--- src/rtl/bus_pkg.sv ---
// bus_pkg: shared bus-interface types, address width default and segment address helper
package bus_pkg;

    localparam int DEF_ADDR_W = 20;

    typedef enum logic [0:0] {
        IDLE = 1'b0,
        REQ  = 1'b1
    } fetch_state_t;

    // Real-mode address: segment shifted by four plus offset, carry out of bit 19 dropped
    function automatic logic [DEF_ADDR_W-1:0] phys_addr(input logic [15:0] seg, input logic [15:0] off);
        return {seg, 4'h0} + {4'h0, off};
    endfunction

endpackage

--- src/rtl/fetch_fifo.sv ---
// fetch_fifo: byte FIFO with push, pop and flush, registered head and occupancy count
module fetch_fifo #(
    parameter int DEPTH = 6,
    parameter int CW    = 3
) (
    input  logic          clk,
    input  logic          rst,
    input  logic          flush,
    input  logic          push,
    input  logic [7:0]    din,
    input  logic          pop,
    output logic [7:0]    head,
    output logic          valid,
    output logic [CW-1:0] count
);

    logic [7:0]    mem_q [DEPTH];
    logic [7:0]    mem_d [DEPTH];
    logic [CW-1:0] rd_q, rd_d, wr_q, wr_d, cnt_q, cnt_d;
    logic          do_pop, do_push;

    function automatic logic [CW-1:0] nxt(input logic [CW-1:0] p);
        return (p == CW'(DEPTH - 1)) ? '0 : p + 1'b1;
    endfunction

    // Pops on empty are dropped; a push into a full queue only lands when a pop frees a slot
    always_comb begin
        do_pop  = pop && (cnt_q != '0);
        do_push = push && ((cnt_q != CW'(DEPTH)) || do_pop);
        mem_d   = mem_q;
        if (!flush && do_push) mem_d[wr_q] = din;
        rd_d  = flush ? '0 : (do_pop  ? nxt(rd_q) : rd_q);
        wr_d  = flush ? '0 : (do_push ? nxt(wr_q) : wr_q);
        cnt_d = flush ? '0 : cnt_q + CW'(do_push) - CW'(do_pop);
    end

    // Storage and pointer registers
    always_ff @(posedge clk) begin
        if (rst) begin
            for (int i = 0; i < DEPTH; i++) mem_q[i] <= 8'h00;
            rd_q  <= '0;
            wr_q  <= '0;
            cnt_q <= '0;
        end else begin
            mem_q <= mem_d;
            rd_q  <= rd_d;
            wr_q  <= wr_d;
            cnt_q <= cnt_d;
        end
    end

    assign head  = mem_q[rd_q];
    assign valid = (cnt_q != '0);
    assign count = cnt_q;

endmodule

--- src/rtl/fetch_queue.sv ---
// fetch_queue: instruction prefetch engine filling a byte queue over a req/ack memory port
module fetch_queue
    import bus_pkg::*;
#(
    parameter int QDEPTH = 6,
    parameter int ADDR_W = DEF_ADDR_W
) (
    input  logic              clk,
    input  logic              rst,
    input  logic [15:0]       segmento,
    input  logic              ip_load,
    input  logic [15:0]       ip_new,
    output logic              mem_req,
    output logic [ADDR_W-1:0] mem_addr,
    input  logic              mem_ack,
    input  logic [7:0]        mem_data,
    output logic              q_valid,
    output logic [7:0]        q_byte,
    input  logic              q_pop,
    output logic [2:0]        q_count,
    output logic [15:0]       fetch_ip
);

    fetch_state_t      state_q, state_d;
    logic [ADDR_W-1:0] addr_q, addr_d;
    logic [15:0]       ip_q, ip_d;
    logic              push;

    // Fetch sequencing: ip_load aborts everything, otherwise request when there is room and push on ack
    always_comb begin
        state_d = state_q;
        addr_d  = addr_q;
        ip_d    = ip_q;
        push    = 1'b0;
        if (ip_load) begin
            state_d = IDLE;
            ip_d    = ip_new;
        end else if (state_q == IDLE) begin
            if (q_count < 3'(QDEPTH)) begin
                state_d = REQ;
                addr_d  = ADDR_W'(phys_addr(segmento, ip_q));
            end
        end else if (mem_ack) begin
            state_d = IDLE;
            push    = 1'b1;
            ip_d    = ip_q + 16'd1;
        end
    end

    // FSM, latched request address and fetch pointer
    always_ff @(posedge clk) begin
        if (rst) begin
            state_q <= IDLE;
            addr_q  <= '0;
            ip_q    <= 16'h0000;
        end else begin
            state_q <= state_d;
            addr_q  <= addr_d;
            ip_q    <= ip_d;
        end
    end

    fetch_fifo #(.DEPTH(QDEPTH), .CW(3)) u_fifo (
        .clk   (clk),
        .rst   (rst),
        .flush (ip_load),
        .push  (push),
        .din   (mem_data),
        .pop   (q_pop && !ip_load),
        .head  (q_byte),
        .valid (q_valid),
        .count (q_count)
    );

    assign mem_req  = (state_q == REQ);
    assign mem_addr = addr_q;
    assign fetch_ip = ip_q;

endmodule

--- config.mk ---
export PLATFORM = ihp-sg13g2
export DESIGN_NAME = fetch_queue
export DESIGN_NICKNAME = d
export VERILOG_FILES = /design/src/rtl/bus_pkg.sv /design/src/rtl/fetch_fifo.sv /design/src/rtl/fetch_queue.sv
export SDC_FILE = /design/constraint.sdc
export NUM_CORES = 1
export LEC_CHECK = 0
export BUFFER_PORTS_ARGS = -buffer_cell sg13g2_buf_2
export CORE_UTILIZATION = 53
export CTS_CLUSTER_SIZE = 8
export DETAILED_ROUTE_END_ITERATION = 8
export PLACE_DENSITY = 0.87
export SYNTH_ARGS = -nofsm -noshare
export SYNTH_HDL_FRONTEND = slang
export SYNTH_SLANG_ARGS = --single-unit
--- constraint.sdc ---
create_clock -name clk -period 3.2 [get_ports clk]
set_clock_uncertainty 0.2 [all_clocks]
set_input_delay 0.16 -clock clk [delete_from_list [all_inputs] [get_ports clk]]
set_output_delay 0.16 -clock clk [all_outputs]
set_load 0.005 [all_outputs]
Word level (Yosys, flattened, before mapping)
Cells that the tools add are included.

operators by class
  add/subtract/negate cells = 6
  $lt $le $gt $ge = 4
  equal/unequal tests = 3
  muxes and demuxes = 17
  bitwise logic cells = 4
  reduce and logical (&&, ||, !) cells = 13

operators with widths
  operator                 number
  $bwmux W48               1
  $mux W16                 3
  $bmux W8 S3              1
  $demux W8 S3             1
  $mux W8                  3
  $add A20 B16 Y20         1
  $add A16 B1 Y16 const B  1
  $ge A4 B4 Y1 const B     2
  $not A3 Y4               2
  $add A3 B1 Y3 const B    2
  $eq A3 B3 Y1 const B     2
  $mux W1                  6
  $mux W3                  2
  $logic_and A1 B1 Y1      5
  $lt A4 B1 Y1 const B     1
  $reduce_bool A2 Y1       2
  $add A3 B1 Y3            1
  $lt A3 B3 Y1 const B     1
  $ne A3 B3 Y1 const B     1
  $reduce_and A3 Y1        1
  $reduce_bool A3 Y1       1
  $sub A3 B1 Y3            1
  $not A1 Y1               2
  $reduce_and A2 Y1        1
  other kinds (3)          3

storage, ports and cells
  register bits after elaboration = 94
  input bits = 45
  output and inout port bits = 49
  word-level logic and storage cells = 59

Depth between registers and ports, before layout
Gate-level depths: netlist of the first run.

  depth after elaboration = 7
  gate-level depth with buffers = 10
  gate-level depth less buffers = 9

Cells and area by module
Synthesis of the first run repeated with hierarchy kept, for this count alone.

second synthesis, totals
  cells, all modules = 594
  area, all modules = 9,968.2 um^2

by module, submodules not included
  module       times used  cells an instance  area an instance (um^2)  sequential area each (um^2)
  fetch_fifo   1           271                5,468.6                  2,792.4
  fetch_queue  1           323                4,499.6                  1,812.6

Worst setup path before layout of the first run
Ideal clock, no wire load.

  path kind = register -> register
  from = register state_q (netlist: mem_req)
  to = register ip_q[15] (netlist: fetch_ip[15])
  library setup time = 117 ps
  data arrival time = 1,456 ps
  required time = 2,883 ps
  setup slack = 1,427 ps
  stages on the path, launching flop included = 11
  buffers on the path = 1
  period minus slack after synthesis = 1,773 ps
  cells stage by stage = dfrbpq_1 and4_1 buf_8 nand4_1 nor3_2 nand3_1 nor2_2 nand3_1 xor2_1 o21ai_1 and2_1

on the way
  word-level cells in the longest chain between the ends = 2

ends and longest elaborated chain
  element                              line               source
  start, declared                      fetch_queue.sv:24  fetch_state_t state_q, state_d;
  start signal, assigned               fetch_queue.sv:57  state_q <= state_d;
  $reduce_bool A2 Y1 (no source line)  n/a
  $reduce_and A2 Y1 (no source line)   n/a
  end signal, assigned                 fetch_queue.sv:59  ip_q <= ip_d;
  end, declared                        fetch_queue.sv:26  logic [15:0] ip_q, ip_d;

No other way between the ends.
A chain may end at the register's enable or synchronous reset.

Worst setup path in the final report of the first run
  from = register ip_q[6] (netlist: fetch_ip[6])
  to = register addr_q[18] (netlist: mem_addr[18])

on the way
  word-level cells in the longest chain between the ends = 1

ends and longest elaborated chain
  element               line               source
  $add A20 B16 Y20      bus_pkg.sv:13      return {seg, 4'h0} + {4'h0, off};
  end signal, assigned  fetch_queue.sv:58  addr_q <= addr_d;
  end, declared         fetch_queue.sv:25  logic [ADDR_W-1:0] addr_q, addr_d;

No other way between the ends.

==> impl_metrics.py, run 1 <==
metrics = {
    "global_routing": {
        "grt_pass1_wl_um": 34800,
        "grt_max_degree": 17,
        "grt_pass1_vias": 5202,
        "grt_overflow_total": 0,
        "grt_usage": 0.103,
        "antenna_found_initial": 0,
    },
    "critical_path": {
        "r2r-end": "mem_addr[18]",
        "worstPathRequired_ns": 3.21,
        "crit_type": "register to register",
        "endpoint_kind": "register",
        "startpoint": "fetch_ip[6]",
        "r2r-start": "fetch_ip[6]",
        "r2r_slack_ns": 0.63,
        "r2r_cells": 11,
        "critPathMaxFanout": 8,
        "crit_end": "mem_addr[18]",
        "worstSetupStartpointType": "register",
        "worstPathArrival_ns": 2.58,
    },
    "floorplan": {
        "core_um2": 18000,
        "nWellTaps": 0,
        "initial_core_util": 0.549,
        "die_h_um": 172,
        "rows": 35,
        "dieArea_um2": 29500,
        "die_x_um": 172,
        "io-pin-count": 94,
    },
    "final_layout": {
        "syn_to_final_growth_pct": 26.0,
        "multi_input_area_um2": 4810,
        "fill_cells": 829,
        "antennaDiodeCount": 0,
        "ff_latch_area_um2": 4600,
        "fin_nets": 932,
        "final_layout_size_suffix_gt1_frac": 0.131,
    },
    "timing": {
        "setup_tns_ns": 0,
        "slew_violations": 0,
        "rsz0062_at_grt": "no",
        "fin_crit_ns": 2.57,
        "timing.fmax_ghz": 0.389,
        "drv_fanout": 1,
        "hold_viol": 0,
        "setup_violations": 0,
        "fin_ws_ns": 0.627,
        "max_slew_margin": 0.788,
        "tightest_slew_ns": 0.532,
        "finalCritPeriodShare": 0.804,
    },
    "detailed_routing": {
        "drc": 0,
        "wl_per_cell_um": 24.8,
        "vias_per_cell": 5.97,
        "dr.first_iter.drc_count": 327,
        "via_count": 5299,
        "dr.pass1.iters": 5,
        "wl_um": 22000,
        "ant_nets": 0,
    },
    "clocking": {
        "cts.sinks": 94,
        "hold_buffers": 45,
        "cts_root_buffer": "buf_4",
        "cts_setup_buffers": 0,
        "ctsHtreeMaxLevel": 4,
        "post_cts_resized": 0,
        "clk_pin_slew_worst_paths_ns": 0.04,
        "numCtsBuffers": 17,
        "cts_tree": "built",
        "cts.path.max_buffers": 2,
        "clk-insertion-delay-late_ns": 0.33,
    },
    "logic_synthesis": {
        "synth.largest_area_cell": "dfrbpq_1",
        "synth_flop_cell": "dfrbpq_1",
        "yosys_warnings": 1,
        "yosys_register_bits": 94,
        "netlist-cell-type-count": 34,
        "synth_area_leaders": "dfrbpq_1, a21oi_1, nand2_1, nor2_1, xnor2_1",
        "synth-seq-area-share": 0.465,
        "synth_commonest_cells": "nand2_1, dfrbpq_1, a21oi_1",
        "synth_cells": 640,
        "synth_area_per_cell_um2": 15.5,
        "synthDominantCellAreaShare": 0.465,
        "syn_area_um2": 9890,
        "synth.most_common_cell": "nand2_1",
    },
    "placed_design": {
        "place_congestion": 0.531,
        "dp_slack_ns": 1.23,
        "port_buffers": 93,
        "dp_hpwl_um": 16300,
    },
    "power_and_ir_drop": {
        "power_leakage_nw": 427,
        "ir_drop_v": 0.00416,
        "power.density_nw_per_um2": 204,
    },
    "outcome": {
        "status": "finished with violations",
        "violations": "max-fanout violations",
    },
    "hold_path": {
        "holdCritPathClass": "input port to register",
        "holdPathStages": 4,
    },
    "flow_run": {
        "cap_violations": 0,
    },
}
power breakdown:
part,internal [W],switching (W)
sequential,0.00163,0.0000194
clock,0.000378,0.000289
combinational,0.000111,0.000125
total,0.00212,0.000433
through the flow:
| stage | total power, W | hold WS, ns | cell area [um^2] | utilization | std cells |
|---|---|---|---|---|---|
| after floorplan | 0.00177 | 0.0658 | 10600 | - | 733 |
| after global placement | 0.00185 | 0.0841 | 11300 | 0.628 | 823 |
| after detailed placement | 0.00185 | 0.0909 | 11300 | 0.628 | 823 |
| after CTS | 0.00255 | 0.00359 | 12500 | 0.691 | 887 |
| after global routing | 0.00263 | 0.00992 | 12500 | 0.691 | 887 |
| final | 0.00255 | 0.0147 | 12500 | 0.691 | 887 |
flip-flops by register name, summed over array words and instances (netlist names):
name / count
mem_req: 1
u_fifo.count: 3
u_fifo.rd_q: 3
u_fifo.wr_q: 3
fetch_ip: 16
mem_addr: 20
u_fifo.mem_q: 48
placed cells by master, fill, tap and decap left out, drive strengths merged, types with 26 or more instances in the layout:
master	count
buf	156
dfrbpq	94
a21oi	93
nor2	57
xnor2	26
tiehi	94
nand2b	28
o21ai	33
dlygate4sd3	45
nand2	108
metal layers:
metal	vias to the layer above	wire length, um	global-route usage
Metal1	2625	-	-
Metal4	4	1760	0.0122
Metal3	276	8560	0.141
Metal5	-	2	0
Metal2	2394	11700	0.275
cells by family (layout without fill, tap and decap cells):
kind of cell,after synthesis,after routing,synth area share
other,1,94,0.000734
AND/OR/NAND/NOR,289,289,0.246
AO/OA/AOI/OAI,137,137,0.130
flip-flops,94,94,0.465
buffers and inverters,59,213,0.0475
XOR/XNOR,41,41,0.0602
multiplexers,19,19,0.0510
area by class of cell:
class | instances | share of cell area
multi-input cells | 486 | 0.386
flip-flops and latches | 94 | 0.369
repair buffers | 184 | 0.153
tie cells | 94 | 0.0547
clock buffers | 17 | 0.0314
inverters | 10 | 0.00437
clock inverters | 2 | 0.000873
worst max-delay path, cell delays in order, from the launching register on:
cell and delay [ns]:
dfrbpq_1 0.28, nor2_1 0.11, nor3_1 0.17, a221oi_1 0.20, nor3_2 0.22, a21oi_1 0.09, nor2_1 0.12, nand4_1 0.17
a21oi_1 0.11, dlygate4sd3_1 0.39, nor3_1 0.04, dlygate4sd3_1 0.37
worst min-delay path by stage:
stage	from	to	slack, ns
final	ip_load	u_fifo.wr_q[0]	0.01
after global routing	ip_load	u_fifo.wr_q[0]	0.01
after CTS	ip_load	u_fifo.wr_q[0]	0.004
after detailed placement	mem_addr[10]	mem_addr[10]	0.09
after global placement	mem_addr[14]	mem_addr[14]	0.08
after floorplan	mem_data[2]	u_fifo.mem_q[10]	0.07
No activity file was read; power rests on OpenSTA's default activity.
==> inputs of run 2 (changes only) <==
- ABC_AREA: unset -> 1
- clock period: 3.2 -> 2.6 ns (I/O delays scaled with it)
==> run 2 against run 1 <==
Net effect:
- the run still ends with max-fanout violations unresolved
- die area is 6.2% lower
- hold slack about the same
- area after synthesis decreased by 7.7%
- fmax increased by 9.5%
- core utilization grew 2.9 points
- power increased by 24%
- sequential power grew 24%
- clock-buffer cell count unchanged
- largest cell class is now registers
- largest power group unchanged
- highest routed layer unchanged
==> impl_metrics.py, run 2 <==
metrics = {
    "global_routing": {
        "grt_pass1_wl_um": 33900,
        "grt_overflow_total": 0,
        "grt_max_degree": 17,
        "grt_usage": 0.105,
        "antenna_found_initial": 0,
        "grt_pass1_vias": 5157,
    },
    "detailed_routing": {
        "metal3_length_um": 8490,
        "wl_metal2_um": 11400,
        "wl_um": 21500,
        "dr_wl_metal4_um": 1630,
        "via_count": 5232,
        "wl_per_cell_um": 24.4,
        "dr.pass1.iters": 5,
        "vias_per_cell": 5.95,
        "drc": 0,
        "ant_nets": 0,
        "dr.first_iter.drc_count": 399,
    },
    "timing": {
        "setup_violations": 0,
        "finalCritPeriodShare": 0.904,
        "fin_ws_ns": 0.250,
        "drv_fanout": 1,
        "fin_crit_ns": 2.35,
        "max_slew_margin": 0.860,
        "rsz0062_at_grt": "no",
        "hold_viol": 0,
        "setup_tns_ns": 0,
        "timing.fmax_ghz": 0.425,
        "tightest_slew_ns": 0.352,
        "slew_violations": 0,
    },
    "hold_path": {
        "holdPathEnd": "mem_addr[10]",
        "holdPathStages": 5,
        "holdCritPathClass": "input port to register",
        "hold_start": "segmento[6]",
    },
    "critical_path": {
        "worstSetupStartpointType": "register",
        "crit_buf_inv": 1,
        "r2r-end": "mem_addr[16]",
        "endpoint_kind": "register",
        "slowest_delay_ns": 0.37,
        "critical-path-slowest-cell": "dlygate4sd3_1",
        "worstPathArrival_ns": 2.36,
        "r2r-start": "fetch_ip[4]",
        "startpoint": "fetch_ip[4]",
        "crit_path_frequent_cell": "nand2_1",
        "critPathTopFamily": "simple AND/OR/NAND/NOR gates",
        "r2r_slack_ns": 0.25,
        "crit_chain": "nand2_1, o21ai_1, nand2_2, nand2_2, nand2_1, nand3_1, nand3_1, nand2_1, nand3_1, nand2_2, nand2_2, nand3_1, nand2_1, nand2_1, dlygate4sd3_1, nand2_1, a21oi_2",
        "worstPathRequired_ns": 2.61,
        "critPathMaxFanout": 7,
        "r2r_cells": 17,
        "crit_type": "register to register",
    },
    "power_and_ir_drop": {
        "clock_power_share": 0.259,
        "ir_drop_v": 0.00848,
        "power.density_nw_per_um2": 261,
        "combPwrFrac": 0.096,
        "power_leakage_nw": 384,
        "switchingPower_w": 0.000532,
        "p_seq_frac": 0.644,
        "p_sw_frac": 0.169,
        "p_int_w": 0.00262,
    },
    "clocking": {
        "cts.path.max_buffers": 2,
        "numCtsBuffers": 17,
        "post_cts_resized": 0,
        "clk_pin_slew_worst_paths_ns": 0.04,
        "cts_root_buffer": "buf_4",
        "ctsHtreeMaxLevel": 4,
        "cts.sinks": 94,
        "cts_tree": "built",
        "clk-insertion-delay-late_ns": 0.33,
    },
    "logic_synthesis": {
        "synth.largest_area_cell": "dfrbpq_1",
        "yosys_register_bits": 94,
        "netlist-cell-type-count": 27,
        "synth_area_leaders": "dfrbpq_1, a21oi_1, o21ai_1, nand2_1, inv_1",
        "synth_commonest_cells": "dfrbpq_1, a21oi_1, o21ai_1",
        "synth_area_per_cell_um2": 15.1,
        "yosys_warnings": 1,
        "synthDominantCellAreaShare": 0.504,
        "synth_cells": 603,
        "syn_area_um2": 9130,
        "synth-seq-area-share": 0.504,
        "synth_flop_cell": "dfrbpq_1",
        "synth.most_common_cell": "dfrbpq_1",
    },
    "final_layout": {
        "final_cell_mix": "dfrbpq_1, tiehi, buf_2, o21ai_1, a21oi_1",
        "fin_nets": 925,
        "largest_reg_flops": 48,
        "antennaDiodeCount": 0,
        "final_layout_size_suffix_gt1_frac": 0.170,
        "syn_to_final_growth_pct": 32.3,
        "regMostFlops": "u_fifo.mem_q",
    },
    "floorplan": {
        "die_h_um": 166,
        "core_um2": 16800,
        "rows": 34,
        "io-pin-count": 94,
        "nWellTaps": 0,
        "dieArea_um2": 27600,
        "die_x_um": 166,
        "initial_core_util": 0.544,
    },
    "flow_run": {
        "cap_violations": 0,
    },
    "outcome": {
        "violations": "max-fanout violations",
        "status": "finished with violations",
    },
    "placed_design": {
        "place_congestion": 0.517,
        "dp_slack_ns": 0.681,
        "port_buffers": 93,
        "dp_hpwl_um": 15200,
    },
}
==> run 2: changes by cell type after synthesis, moves of 11 or more <==
cell,change
nand2_1,-49
nor3_1,-11
mux2_1,-11
a22oi_1,+13
xnor2_1,-18
nor2_1,-23
nand3_1,+11
buf_1,-15
inv_1,+44
o21ai_1,+59
and2_1,-20
nand2_2,+17
==> run 2: how the worst max path moves through the flow <==
| stage | endpoint | cells past startpoint |
|---|---|---|
| final | mem_addr[16] | 17 |
| after global routing | mem_addr[16] | 17 |
| after CTS | mem_addr[16] | 17 |
| after detailed placement | mem_addr[18] | 16 |
| after global placement | u_fifo.mem_q[44] | 10 |
| after floorplan | mem_addr[18] | 17 |
==> run 2: cell type report <==
type / instances / area [um^2]
Fill cell: 731 / 4690
Sequential cell: 94 / 4600
Multi-Input combinational cell: 420 / 3940
Timing Repair Buffer: 195 / 2130
Tie cell: 94 / 682
Clock buffer: 17 / 392
Inverter: 58 / 323
Clock inverter: 2 / 10.9
==> run 2: repair_timing <==
action / CTS / global route
endpoints found under the hold margin: 82 / 0
hold buffers: 60 / 0
setup buffers: 0 / 0
==> run 2: power groups by stage <==
stage	Sequential [W]	Combinational, W	Clock, W
final	0.00203	0.000304	0.000818
after global routing	0.00203	0.000333	0.000881
after CTS	0.00203	0.000291	0.000828
after detailed placement	0.00205	0.000228	0
after global placement	0.00205	0.000221	0
after floorplan	0.00205	0.000134	0
==> run 2: through the flow <==
stage	hold slack [ns]	std cells	area (um^2)	power, W	utilization
floorplan	0.0440	696	9810	0.00218	-
global placement	0.0929	801	10700	0.00227	0.638
detailed placement	0.101	801	10700	0.00228	0.638
CTS	0.00186	880	12100	0.00315	0.720
global route	0.0364	880	12100	0.00325	0.720
finish	0.0145	880	12100	0.00315	0.720
==> run 2: per-layer routing <==
metal / vias to the layer above / share of wire / GRT usage
Metal5: - / 0.00079 / 0
Metal4: 2 / 0.076 / 0.00818
Metal3: 263 / 0.39 / 0.148
Metal2: 2400 / 0.53 / 0.281
Metal1: 2567 / - / -
==> run 2: cells by family after synthesis <==
group                  count (synthesis)  share of synthesized area
other                                  1                   0.000795
flip-flops                            94                      0.504
XOR/XNOR                              20                     0.0318
AND/OR/NAND/NOR                      184                      0.175
buffers and inverters                 88                     0.0632
AO/OA/AOI/OAI                        216                      0.224
==> run 2: worst reg2reg max path, stage by stage (launching register included) <==
cell and delay [ns]:
dfrbpq_1 0.26, nand2_1 0.14, o21ai_1 0.19, nand2_2 0.08
nand2_2 0.05, nand2_1 0.06, nand3_1 0.06, nand3_1 0.07
nand2_1 0.05, nand3_1 0.10, nand2_2 0.06, nand2_2 0.08
nand3_1 0.14, nand2_1 0.11, nand2_1 0.06, dlygate4sd3_1 0.37
nand2_1 0.07, a21oi_2 0.07
==> inputs of run 3 (changes only) <==
- ABC_AREA: 1 -> unset
==> run 3 against run 2 <==
Net effect:
- the flow finishes with violations (max-fanout violations, negative setup slack)
- die area is 6.6% higher
- highest routed layer unchanged
- combinational power increased by 3%
- design area is 5.1% higher
- first-iteration DRC count down 7.8%
==> impl_metrics.py, run 3 (synthesis gave the netlist of run 1 again) <==
metrics = {
    "global_routing": {
        "grt_pass1_wl_um": 34700,
        "grt_usage": 0.103,
        "grt_pass1_vias": 5263,
        "grt_max_degree": 17,
        "grt_overflow_total": 0,
        "antenna_found_initial": 0,
    },
    "critical_path": {
        "crit_type": "input port to register",
        "crit_buf_inv": 9,
        "worstSetupStartpointType": "input port",
        "r2r_slack_ns": 0.02,
        "critical-path-slowest-cell": "dlygate4sd3_1",
        "critPathMaxFanout": 5,
        "worstPathArrival_ns": 2.63,
        "r2r-start": "fetch_ip[7]",
        "crit_chain": "dlygate4sd3_1, buf_2, a22oi_1, o21ai_1, a221oi_1, buf_4, nor3_2, a21oi_2, nor2_1, nand4_1, buf_1, buf_1, buf_1, buf_1, buf_1, and3_1, nor3_1, dlygate4sd3_1",
        "crit_cells": 18,
        "worstPathRequired_ns": 2.62,
        "critPathTopFamily": "buffers and inverters",
        "r2r-end": "mem_addr[18]",
        "startpoint": "segmento[3]",
        "crit_path_frequent_cell": "buf_1",
        "endpoint_kind": "register",
        "r2r_cells": 16,
        "slowest_delay_ns": 0.38,
        "crit_end": "mem_addr[18]",
    },
    "flow_run": {
        "cap_violations": 0,
    },
    "final_layout": {
        "finish.instance_area_um2": 12700,
        "final_core_util": 0.705,
        "layout_commonest_cell": "nand2_1",
        "syn_to_final_growth_pct": 28.4,
        "final_layout_size_suffix_gt1_frac": 0.142,
        "final_cell_mix": "nand2_1, tiehi, buf_2, dfrbpq_1, a21oi_1",
        "fin_nets": 949,
        "regMostFlops": "u_fifo.mem_q",
        "antennaDiodeCount": 0,
        "largest_reg_flops": 48,
    },
    "clocking": {
        "clk-insertion-delay-late_ns": 0.33,
        "cts.sinks": 94,
        "cts.path.max_buffers": 2,
        "cts_root_buffer": "buf_4",
        "clk_pin_slew_worst_paths_ns": 0.04,
        "cts_tree": "built",
        "ctsHtreeMaxLevel": 4,
        "numCtsBuffers": 17,
    },
    "timing": {
        "drv_fanout": 1,
        "fin_ws_ns": -0.0163,
        "timing.fmax_ghz": 0.382,
        "finalCritPeriodShare": 1.01,
        "setup_violations": 1,
        "tightest_slew_ns": 0.503,
        "fin_crit_ns": 2.62,
        "hold_viol": 0,
        "slew_violations": 0,
        "max_slew_margin": 0.799,
    },
    "floorplan": {
        "dieArea_um2": 29500,
        "rows": 35,
        "die_h_um": 172,
        "nWellTaps": 0,
        "io-pin-count": 94,
        "die_x_um": 172,
        "initial_core_util": 0.549,
        "core_um2": 18000,
    },
    "detailed_routing": {
        "wl_per_cell_um": 24.9,
        "wl_um": 22500,
        "dr.pass1.iters": 5,
        "wl_metal2_um": 12000,
        "drc": 0,
        "metal3_length_um": 8860,
        "via_count": 5369,
        "vias_per_cell": 5.94,
        "ant_nets": 0,
        "dr_wl_metal4_um": 1620,
        "dr.first_iter.drc_count": 368,
    },
    "placed_design": {
        "port_buffers": 93,
        "place_congestion": 0.531,
        "dp_slack_ns": 0.645,
        "dp_hpwl_um": 16200,
        "post_dp_cell_area_um2": 11300,
    },
    "power_and_ir_drop": {
        "total_power_w": 0.00316,
        "power_leakage_nw": 419,
        "ir_drop_v": 0.00462,
        "power.density_nw_per_um2": 249,
    },
    "outcome": {
        "status": "finished with violations",
        "violations": "max-fanout violations, negative setup slack",
    },
    "hold_path": {
        "holdCritPathClass": "register to register",
    },
}
## run 3: changes by cell type in the layout (fill, tap and decap cells not counted), moves of 11 or more
cell	delta
mux2_1	+11
a22oi_1	-13
nor2_1	+23
nand3_1	-11
nand2_1	+48
and2_1	+20
buf_1	+14
xnor2_1	+18
nand2_2	-16
inv_1	-45
o21ai_1	-59
## run 3: where the power goes
part | internal (W) | switching (W)
Combinational | 0.000150 | 0.000162
Clock | 0.000466 | 0.000358
Sequential | 0.00200 | 0.0000242
Total | 0.00262 | 0.000544
## run 3: worst min path at each step
stage	startpoint	end	slack, ns	depth (start not counted)
detailed placement	mem_addr[8]	mem_addr[8]	0.09	2
global placement	mem_addr[13]	mem_addr[13]	0.08	2
floorplan	mem_data[2]	u_fifo.mem_q[10]	0.04	2
global route	mem_addr[8]	mem_addr[8]	0.12	2
CTS	mem_addr[8]	mem_addr[8]	0.1	2
finish	mem_addr[7]	mem_addr[7]	0.1	2
## run 3: stage by stage
stage / hold WS [ns] / TNS, ns / instances
final: 0.0990 / -0.0163 / 904
after global routing: 0.121 / -0.0848 / 904
after CTS: 0.0998 / 0 / 891
after detailed placement: 0.0887 / 0 / 821
after global placement: 0.0840 / 0 / 821
after floorplan: 0.0358 / 0 / 733
## run 3: worst reg2reg max path, stage delays in order (launching register included)
cell	delay, ns
dfrbpq_2	0.23
a22oi_1	0.10
o21ai_1	0.20
a221oi_1	0.15
buf_4	0.12
nor3_2	0.18
a21oi_2	0.07
nor2_1	0.10
nand4_1	0.19
buf_1	0.12
buf_1	0.06
buf_1	0.06
buf_1	0.06
buf_1	0.06
and3_1	0.08
nor3_1	0.09
dlygate4sd3_1	0.38
## run 3: metal layers
| layer | vias up | GRT usage | share of wire |
|---|---|---|---|
| Metal2 | 2441 | 0.274 | 0.53 |
| Metal5 | - | 0 | 0.00093 |
| Metal4 | 8 | 0.00862 | 0.072 |
| Metal3 | 250 | 0.143 | 0.39 |
| Metal1 | 2670 | - | - |
## run 3: what timing repair did
action                                  in CTS  in global routing
hold buffers                                51                  0
setup buffers                                0                 13
endpoints found under the hold margin       88                  0
endpoints found under the setup margin       0                  1
resized for setup                            0                 10
## run 3: cell type report
class	count	area [um^2]
Fill cell	805	5330
Multi-Input combinational cell	486	4850
Sequential cell	94	4610
Timing Repair Buffer	201	2100
Tie cell	94	682
Clock buffer	17	392
Inverter	10	56.2
Clock inverter	2	10.9
